**src/rtl/if_stage.sv**
```systemverilog
// ============================================================================
// Module      : if_stage
// Description : Instruction-fetch stage. Keeps one request outstanding to
//               instruction memory at a time, accepts redirects from execute,
//               drops responses made stale by a redirect, and presents each
//               fetched word to decode with a valid/ready handshake.
// Revision    : 1.0 - initial release
// ----------------------------------------------------------------------------
// Ports
//   clk              in   1   clock, rising edge
//   rst              in   1   asynchronous reset, active low
//   redirect_valid   in   1   redirect pulse from execute
//   redirect_pc      in  64   redirect target
//   inst_req_valid   out  1   fetch request valid
//   inst_req_addr    out 64   fetch byte address
//   inst_req_ready   in   1   memory accepts the request
//   inst_resp_valid  in   1   fetch data valid (one pulse per accepted request)
//   inst_resp_data   in  32   fetched instruction word
//   if_valid         out  1   instruction presented to decode
//   if_pc            out 64   PC of the presented instruction
//   if_inst          out 32   presented instruction
//   id_ready         in   1   decode consumes the presented instruction
//   if_misalign      out  1   presented beat is a misaligned-target fault
// ----------------------------------------------------------------------------
// Configuration
//   IF_MISALIGN_CHECK_EN  defined   : a redirect whose target has bits [1:0]
//                                     non-zero parks the stage in HALT and
//                                     presents a fault beat (if_inst = NOP).
//                         undefined : redirect targets are forced to word
//                                     alignment; HALT is unreachable and
//                                     if_misalign stays 0.
// ============================================================================
`default_nettype none

module if_stage #(
  parameter logic [63:0] PC_START = 64'h0000_0000_8000_0000
) (
  input  logic        clk,
  input  logic        rst,
  input  logic        redirect_valid,
  input  logic [63:0] redirect_pc,
  output logic        inst_req_valid,
  output logic [63:0] inst_req_addr,
  input  logic        inst_req_ready,
  input  logic        inst_resp_valid,
  input  logic [31:0] inst_resp_data,
  output logic        if_valid,
  output logic [63:0] if_pc,
  output logic [31:0] if_inst,
  input  logic        id_ready,
  output logic        if_misalign
);

  typedef enum logic [2:0] {
    IDLE = 3'd0,
    REQ  = 3'd1,
    WAIT = 3'd2,
    OUT  = 3'd3,
    KILL = 3'd4,
    HALT = 3'd5
  } state_t;

  localparam logic [31:0] FAULT_INST = 32'h0000_0013;

  state_t      state;
  state_t      state_nx;
  logic [63:0] pc;
  logic [63:0] pc_nx;
  logic        latch_resp;   // capture the response into if_pc/if_inst
  logic [63:0] tgt;          // redirect target as it is loaded into pc
  logic        tgt_misaligned;
  logic        halt_entry;
  logic        req_hs;

`ifdef IF_MISALIGN_CHECK_EN
  assign tgt            = redirect_pc;
  assign tgt_misaligned = |redirect_pc[1:0];
`else
  // Low bits are simply cleared; a misaligned target can never be fetched.
  assign tgt            = redirect_pc & ~64'h3;
  assign tgt_misaligned = 1'b0;
`endif

  assign halt_entry = redirect_valid && tgt_misaligned;
  assign req_hs     = (state == REQ) && inst_req_ready;

  // Next-state / next-pc decode. Outputs are registered from these values so
  // every output is a flop and reset clears them immediately.
  always_comb begin
    state_nx   = state;
    pc_nx      = pc;
    latch_resp = 1'b0;
    case (state)
      IDLE: begin
        state_nx = REQ;
        if (redirect_valid) pc_nx = tgt;
      end
      REQ: begin
        if (redirect_valid) begin
          pc_nx = tgt;
          // An accepted request still owes a response, which KILL absorbs.
          state_nx = req_hs ? KILL : REQ;
        end else if (req_hs) begin
          state_nx = WAIT;
        end
      end
      WAIT: begin
        if (redirect_valid) begin
          pc_nx    = tgt;
          state_nx = inst_resp_valid ? REQ : KILL;
        end else if (inst_resp_valid) begin
          latch_resp = 1'b1;
          state_nx   = OUT;
        end
      end
      KILL: begin
        if (redirect_valid) pc_nx = tgt;
        // Once the orphaned response shows up nothing is outstanding.
        if (inst_resp_valid) state_nx = REQ;
      end
      OUT: begin
        if (redirect_valid) begin
          pc_nx    = tgt;
          state_nx = REQ;
        end else if (id_ready) begin
          pc_nx    = pc + 64'd4;
          state_nx = REQ;
        end
      end
      HALT: begin
        if (redirect_valid) begin
          pc_nx    = tgt;
          state_nx = REQ;
        end
      end
      default: begin
        state_nx = IDLE;
      end
    endcase
    // A misaligned target overrides every other transition.
    if (halt_entry) state_nx = HALT;
  end

  always_ff @(posedge clk or negedge rst) begin
    if (!rst) begin
      state          <= IDLE;
      pc             <= PC_START;
      inst_req_valid <= 1'b0;
      inst_req_addr  <= '0;
      if_valid       <= 1'b0;
      if_pc          <= '0;
      if_inst        <= '0;
      if_misalign    <= 1'b0;
    end else begin
      state          <= state_nx;
      pc             <= pc_nx;
      inst_req_valid <= (state_nx == REQ);
      inst_req_addr  <= (state_nx == REQ) ? pc_nx : '0;
      if_valid       <= (state_nx == OUT) || (state_nx == HALT);
      if_misalign    <= (state_nx == HALT);
      if (latch_resp) begin
        if_pc   <= pc;
        if_inst <= inst_resp_data;
      end else if (halt_entry) begin
        if_pc   <= redirect_pc;
        if_inst <= FAULT_INST;
      end
    end
  end

endmodule

`default_nettype wire

```
**config.mk**
```make
export PLATFORM = ihp-sg13g2
export DESIGN_NAME = if_stage
export DESIGN_NICKNAME = d
export VERILOG_FILES = /design/src/rtl/if_stage.sv
export SDC_FILE = /design/constraint.sdc
export NUM_CORES = 1
export LEC_CHECK = 0
export BUFFER_PORTS_ARGS = -buffer_cell sg13g2_buf_2
export CELL_PAD_IN_SITES_DETAIL_PLACEMENT = 0
export CELL_PAD_IN_SITES_GLOBAL_PLACEMENT = 1
export CORE_MARGIN = 30
export CORE_UTILIZATION = 45
export CTS_CLUSTER_SIZE = 5
export DETAILED_ROUTE_END_ITERATION = 12
export PLACE_DENSITY_LB_ADDON = 0.08
export SETUP_SLACK_MARGIN = 0.3
export SLEW_MARGIN = 20
export SYNTH_ARGS = -nofsm -noshare
export SYNTH_HDL_FRONTEND = slang
export SYNTH_SLANG_ARGS = --single-unit
```
**constraint.sdc**
```tcl
create_clock -name clk -period 2 [get_ports clk]
set_input_delay 0.5 -clock clk [delete_from_list [all_inputs] [get_ports clk]]
set_output_delay 0.5 -clock clk [all_outputs]
set_load 0.005 [all_outputs]
```
==> out/metrics.cfg, run 1 <==
[cts]
cts_buffers=55
h-tree-depth=3
clk_latency_ps=330
tritoncts=built
clock_sinks=230
cts_root_buffer=buf_8
clockBufferDepth=3
clkSlewWorstSetupHoldPaths_ps=20

[route]
viasPerCell=6.30
via_count=9280
drc=0
finalWirelength_um=52900
post_drt_wl_per_cell_um=35.9
drtPass1Iterations=4
ant_nets=0
drt_iter0_drc=452

[worst_setup_path]
critPathArrivalTime_ps=1820
critPathLaunchType=register
reg2reg_depth=8
cp_cell_sequence=nand4_1 > buf_4 > nor3_1 > nand4_1 > buf_1 > nor3_2 > mux2_1 > a21oi_1
critPathTopFamily=simple AND/OR/NAND/NOR gates
critical_path_depth=8
crit_path_top_delay_cell=dfrbpq_1
reg2reg_slack_ps=360
cp-end-kind=register
critPathLaunch=pc[27]
cp_slowest_stage_delay_ps=240
timing.critical_path.buf_inv=2
r2r_end=inst_req_addr[54]
critical_path_class=reg -> reg
rr_startpoint=pc[27]
crit_end=inst_req_addr[54]
critPathRequiredTime_ps=2180
cpMostUsedCell=nand4_1
crit_path_max_fanout=6

[synthesis]
synth_top_area_share=0.550
avgSynthCellArea_um2=19.1
synth_seq_cells=230
synthCells=1074
ys_seq_area_frac=0.550
syn-num-nets=1176
netlist_top_cells_count=dfrbpq_1 (230), mux2_1 (120), nand2_1 (84)
synth_most_common_cell=dfrbpq_1
netlist_top_cells_area=dfrbpq_1 (55%), mux2_1 (11%), o21ai_1 (3.1%)
ys.warnings.count=1
ys_types=36
ys.flop_type=dfrbpq_1
yosys.area.top_type=dfrbpq_1
synth_area_um2=20500

[timing]
hold_slack_ps=280
setup_viol=0
maxSlewViolCount=0
post-route-period-util=0.820
max_freq_mhz=610
fin_crit_ps=1640
drv_fanout=0
tns_ps=0
max_slew.worst_pin.slew_ps=442
finalHoldViolCount=0
finClkSkew_ps=18.8
fin_ws_ps=360
slew_headroom=0.824
grt_setup_unrepaired=yes

[floorplan]
fp.dieArea_um2=74700
die_h_um=273
ios=265
rows=56
tap_cells=0
core_um2=45100
initial_core_util=0.454
die_w_um=273

[final_layout]
area_growth_pct=26.1
drive_above_1_share=0.272
antenna_cells=0
nNetsFinal=1576

[placement]
dp_hpwl_um=41900
pre_cts_ws_ps=19.0
portBuffers=262
gp_congestion=0.566

[worst_hold_path]
min_path_cells=1
hp-class=reg -> reg

[grt]
grt_max_degree=9
grt_pass1_vias=9816
overflow=0
grt_usage=0.0909
antenna_found_initial=0
grt_pass1_wl_um=75500

[pwr]
p_total_mw=17.6
vdd_ir_drop_max_uv=22100
power_density_nw_per_um2=679
p_leak_nw=1390

[run]
max_cap_violations=0

[run_status]
status=finished, final reports clean

-- state kept, by name (all words and copies together) (netlist names) --
signal	flops
state	3
if_pc	64
if_inst	32
if_misalign	1
inst_req_addr	64
inst_req_valid	1
pc	64
if_valid	1
-- what timing repair did --
item / in CTS / in global routing
gates resized for setup: 2 / 24
setup buffers: 10 / 10
pin swaps: 5 / 7
setup endpoints to repair: 16 / 68
gates cloned: 0 / 0
hold buffers: 0 / 0
-- kinds of logic after synthesis --
kind of cell    count (synthesis)  synth area share
simple gates                  374             0.169
xor+xnor                       13           0.00921
mux                           122             0.108
flops                         230             0.550
compound gates                198            0.0990
buf+inv                       137            0.0644
-- cell usage in the layout (no fill, tap or decap), types with 25 or more instances in the layout --
| cell | count |
|---|---|
| and2_1 | 54 |
| mux2_1 | 120 |
| inv_1 | 25 |
| nand2_1 | 83 |
| nor2_1 | 54 |
| a21oi_1 | 55 |
| o21ai_1 | 70 |
| buf_1 | 140 |
| buf_16 | 48 |
| nand4_1 | 26 |
| a22oi_1 | 39 |
| buf_2 | 290 |
| nand3_1 | 36 |
| dfrbpq_1 | 223 |
-- metal layers --
metal,part of all wire,routed length [um],GRT usage
Metal2,0.49,25700,0.207
Metal3,0.49,25900,0.159
Metal5,0,0,0
Metal4,0.024,1270,0.00158
-- power breakdown --
group / switching (mW) / internal, mW
sequential: 0.627 / 8.26
combinational: 1.70 / 1.58
clock: 1.60 / 3.79
total: 3.93 / 13.6
-- worst min path at each step --
| stage | to | slack (ps) | start |
|---|---|---|---|
| floorplan | pc[0] | 260 | pc[0] |
| global placement | pc[1] | 270 | pc[1] |
| detailed placement | pc[0] | 280 | pc[0] |
| CTS | pc[0] | 290 | pc[0] |
| global route | pc[1] | 300 | pc[1] |
| finish | pc[0] | 280 | pc[0] |
-- stage by stage --
stage	instances	cell area, um2	util
floorplan	1074	20500	-
global placement	1397	23100	0.513
detailed placement	1397	23100	0.513
CTS	1464	25600	0.568
global route	1474	25800	0.573
finish	1474	25800	0.573
-- final cells by class --
class | instances | area (um2)
inverter | 26 | 143
sequential | 230 | 11300
clock buffer | 57 | 2390
fill | 2427 | 19300
timing repair buffer | 454 | 4070
multi-input combinational | 707 | 7960
(Power assumes the default switching activity.)
==> inputs of run 2 (changes only) <==
Clock period 2 ns to 1.7 ns, I/O delays scaled along.
==> out/metrics.cfg, run 2 (synthesis gave the netlist of run 1 again) <==
[pwr]
power_density_nw_per_um2=771
p_total_mw=21.1
vdd_ir_drop_max_uv=19800
p_leak_nw=1320

[timing]
finalHoldViolCount=0
setup_viol=0
finClkSkew_ps=15.2
fin_crit_ps=1540
slew_headroom=0.892
drv_fanout=0
max_freq_mhz=650
grt_setup_unrepaired=yes
max_slew.worst_pin.slew_ps=271
maxSlewViolCount=0
fin_ws_ps=163
post-route-period-util=0.904

[grt]
grt_pass1_vias=10100
grt_pass1_wl_um=77400
overflow=0
grt_max_degree=9
grt_usage=0.0928
antenna_found_initial=0

[run_status]
status=finished, final reports clean

[route]
ant_nets=0
drc=0
drt_iter0_drc=451
drtPass1Iterations=4
viasPerCell=6.19
post_drt_wl_per_cell_um=34.6
finalWirelength_um=54600
via_count=9783

[floorplan]
initial_core_util=0.454
ios=265
die_h_um=273
core_um2=45100
tap_cells=0
die_w_um=273
rows=56
fp.dieArea_um2=74700

[worst_setup_path]
critPathArrivalTime_ps=1740
cp_slowest_stage_delay_ps=230
critPathLaunchType=input pin
crit_path_max_fanout=4
cpMostUsedCell=buf_2
reg2reg_slack_ps=160
critPathRequiredTime_ps=1900
cp-end-kind=register
crit_path_top_delay_cell=and4_2
critical_path_class=in -> reg
cp_cell_sequence=buf_2 > nand3_1 > buf_4 > nor4_2 > buf_2 > buf_1 > and4_2 > buf_2 > buf_1 > nand3b_1 > nand3_1 > and2_1

[final_layout]
drive_above_1_share=0.321
final_cell_mix=buf_2 (313), dfrbpq_1 (215), buf_1 (186)
register_area_um2=11300
reg_top3=if_pc (64), inst_req_addr (64), pc (64)
antenna_cells=0
fill_cells=2341
area_growth_pct=33.8
layout_commonest_cell=buf_2
final_cells=1580
nNetsFinal=1682
multiInputGateArea_um2=8160

[cts]
clkSlewWorstSetupHoldPaths_ps=20
h-tree-depth=3
cts_buffers=55
clk_latency_ps=320
tritoncts=built
clockBufferDepth=3
cts_root_buffer=buf_8
clock_sinks=230

[placement]
dp_hpwl_um=42700
gp_congestion=0.572
placed_cells=1454
portBuffers=262
pre_cts_ws_ps=-109

[worst_hold_path]
hp-class=reg -> reg

[run]
max_cap_violations=0

## run 2: cell count changes in the layout (fill, tap and decap cells not counted), sizes merged
| cell | change |
|---|---|
| buf | +106 |
## run 2: worst max-delay path, delay by kind of cell
kind,cells,cell delay [ps]
and+or+nand+nor,6,730
buffers and inverters,6,590
## run 2: per-stage QoR
step           utilization  hold slack (ps)  setup TNS (ps)  area, um2
4_1_cts              0.592              264               0      26700
3_5_place_dp         0.529              276           -1480      23800
3_3_place_gp         0.529              274           -2160      23800
2_1_floorplan            -              262               0      20600
6_report             0.608              278               0      27400
5_1_grt              0.608              251               0      27400
## run 2: final cells by class
type                    instances  share of cell area
inverters                      26             0.00523
clock buffers                  57              0.0871
flip-flops and latches        230               0.412
repair buffers                560               0.198
multi-input cells             707               0.298
## run 2: final timing paths
path / depth (start not counted) / from / to
setup / recovery: 12 / id_ready / inst_req_addr[36]
hold / removal: 1 / pc[1] / pc[1]
setup reg to reg: 11 / pc[3] / inst_req_addr[36]
hold reg to reg: 1 / pc[1] / pc[1]
max in group asynchronous: 3 / rst / inst_req_addr[48]
min in group asynchronous: 2 / rst / inst_req_addr[32]
## run 2: power by group
| part | switching, mW | internal (mW) | total (mW) |
|---|---|---|---|
| logic | 2.31 | 2.16 | 4.47 |
| registers | 0.600 | 9.73 | 10.3 |
| clock network | 1.89 | 4.46 | 6.34 |
## run 2: routing by layer
layer	wire length, um	track usage	vias up
Metal5	0	0	-
Metal4	1310	0.000876	0
Metal3	27200	0.167	175
Metal2	26100	0.207	4616
Metal1	-	-	4992
## run 2: timing repair
| action | CTS | global route |
|---|---|---|
| cloned | 0 | 0 |
| gates resized for setup | 55 | 66 |
| endpoints found under the setup margin | 176 | 166 |
| setup buffers | 24 | 45 |
| pin swaps | 37 | 81 |
| hold buffers | 0 | 0 |
==> inputs of run 3 (changes only) <==
Settings changed: CELL_PAD_IN_SITES_DETAIL_PLACEMENT 0 to not set, CELL_PAD_IN_SITES_GLOBAL_PLACEMENT 1 to not set, CORE_UTILIZATION 45 to 55, RECOVER_POWER set to 25.
==> out/metrics.cfg, run 3 (synthesis gave the netlist of run 1 again) <==
[run_status]
status=finished, final reports clean

[cts]
clk_latency_ps=320
tritoncts=built
cts_root_buffer=buf_8
clkSlewWorstSetupHoldPaths_ps=20
clockBufferDepth=3
h-tree-depth=3
clock_sinks=230
cts_buffers=55

[worst_hold_path]
hp-class=reg -> reg
hold_start=pc[0]
min_to=pc[0]
min_path_cells=1

[route]
wl_metal2_um=26500
viasPerCell=6.27
drc=0
wl_metal3_um=24700
via_count=9777
ant_nets=0
wl_metal4_um=1650
finalWirelength_um=52900
post_drt_wl_per_cell_um=33.9
drt_iter0_drc=540
drtPass1Iterations=5

[pwr]
switching_power_mw=4.72
p_leak_nw=801
seqPwrFrac=0.494
combPwrFrac=0.205
p_clk_frac=0.300
vdd_ir_drop_max_uv=19200
p_int_mw=16.2
power_density_nw_per_um2=774
swShare=0.226

[worst_setup_path]
critPathRequiredTime_ps=1880
critical_path_class=reg -> reg
r2r_end=inst_req_addr[28]
reg2reg_slack_ps=160
rr_startpoint=pc[4]
crit_path_max_fanout=4
reg2reg_depth=9
critPathLaunchType=register
cp-end-kind=register
critPathArrivalTime_ps=1720

[timing]
finClkSkew_ps=15.1
max_slew.worst_pin.slew_ps=274
drv_fanout=0
slew_headroom=0.891
fin_ws_ps=164
maxSlewViolCount=0
post-route-period-util=0.903
setup_viol=0
grt_setup_unrepaired=yes
max_freq_mhz=651
fin_crit_ps=1540
hold_slack_ps=286
finalHoldViolCount=0

[floorplan]
die_w_um=253
core_um2=36400
ios=265
initial_core_util=0.563
tap_cells=0
fp.dieArea_um2=64000
rows=50
die_h_um=253

[placement]
gp_congestion=0.587
portBuffers=262
pre_cts_ws_ps=-171
dp_hpwl_um=41400

[final_layout]
nNetsFinal=1662
fill_cells=1587
final_cell_mix=buf_2 (308), dfrbpq_1 (219), buf_1 (185)
layout_commonest_cell=buf_2
drive_above_1_share=0.311
area_growth_pct=32.0
reg_top3=if_pc (64), inst_req_addr (64), pc (64)
antenna_cells=0

[grt]
grt_usage=0.104
grt_pass1_vias=10100
overflow=0
grt_max_degree=9
antenna_found_initial=0
grt_pass1_wl_um=76800

[run]
max_cap_violations=0

[run 3: area by class of cell]
class / count / area [um2] / area share
clock buffer: 57 / 2390 / 0.0883
multi-input combinational: 707 / 8180 / 0.303
timing repair buffer: 540 / 5050 / 0.187
inverter: 26 / 143 / 0.00530
sequential: 230 / 11300 / 0.417
[run 3: how the worst max path moves through the flow]
stage	start	end	cells past startpoint
floorplan	id_ready	inst_req_addr[47]	9
detailed placement	id_ready	inst_req_addr[62]	10
CTS	pc[2]	inst_req_addr[60]	8
finish	pc[4]	inst_req_addr[28]	9
global route	pc[4]	inst_req_addr[28]	9
global placement	id_ready	inst_req_addr[60]	10
[run 3: repair_timing]
action / in CTS / in global routing
endpoints found under the hold margin: 0 / 0
hold buffers: 0 / 0
setup buffers: 32 / 19
resized for setup: 47 / 64
setup endpoints to repair: 156 / 166
pin swaps: 49 / 50
[run 3: layer usage]
layer,up-vias,global-route usage,part of all wire
Metal5,-,0.00101,0.0026
Metal4,15,0.00147,0.031
Metal1,4959,-,-
Metal3,290,0.178,0.47
Metal2,4513,0.243,0.50
[run 3: metrics by stage]
stage	instance area (um2)	setup TNS [ps]	power, mW	cells	util
final	27000	0	20.9	1560	0.744
after global routing	27000	0	21.7	1560	0.744
after CTS	26600	0	20.9	1541	0.732
after detailed placement	23800	-2140	14.4	1452	0.653
after global placement	23800	-827	14.4	1452	0.653
after floorplan	20600	0	12.4	1074	-
[run 3: power groups by stage]
stage          clock network, mW  logic, mW  registers (mW)
3_3_place_gp                   0       4.05            10.3
3_5_place_dp                   0       4.09            10.4
4_1_cts                     6.32       4.22            10.3
5_1_grt                     6.54       4.71            10.5
6_report                    6.29       4.30            10.3
2_1_floorplan                  0       2.22            10.2
[run 3: worst max-delay path, cell delays in order, from the launching register on]
cell      delay, ps
dfrbpq_1        180
nand4_1         160
buf_2           130
nor3_2          160
buf_2           160
buf_8            90
nand4_1         140
xor2_1          130
o21ai_1         140
and2_1          120
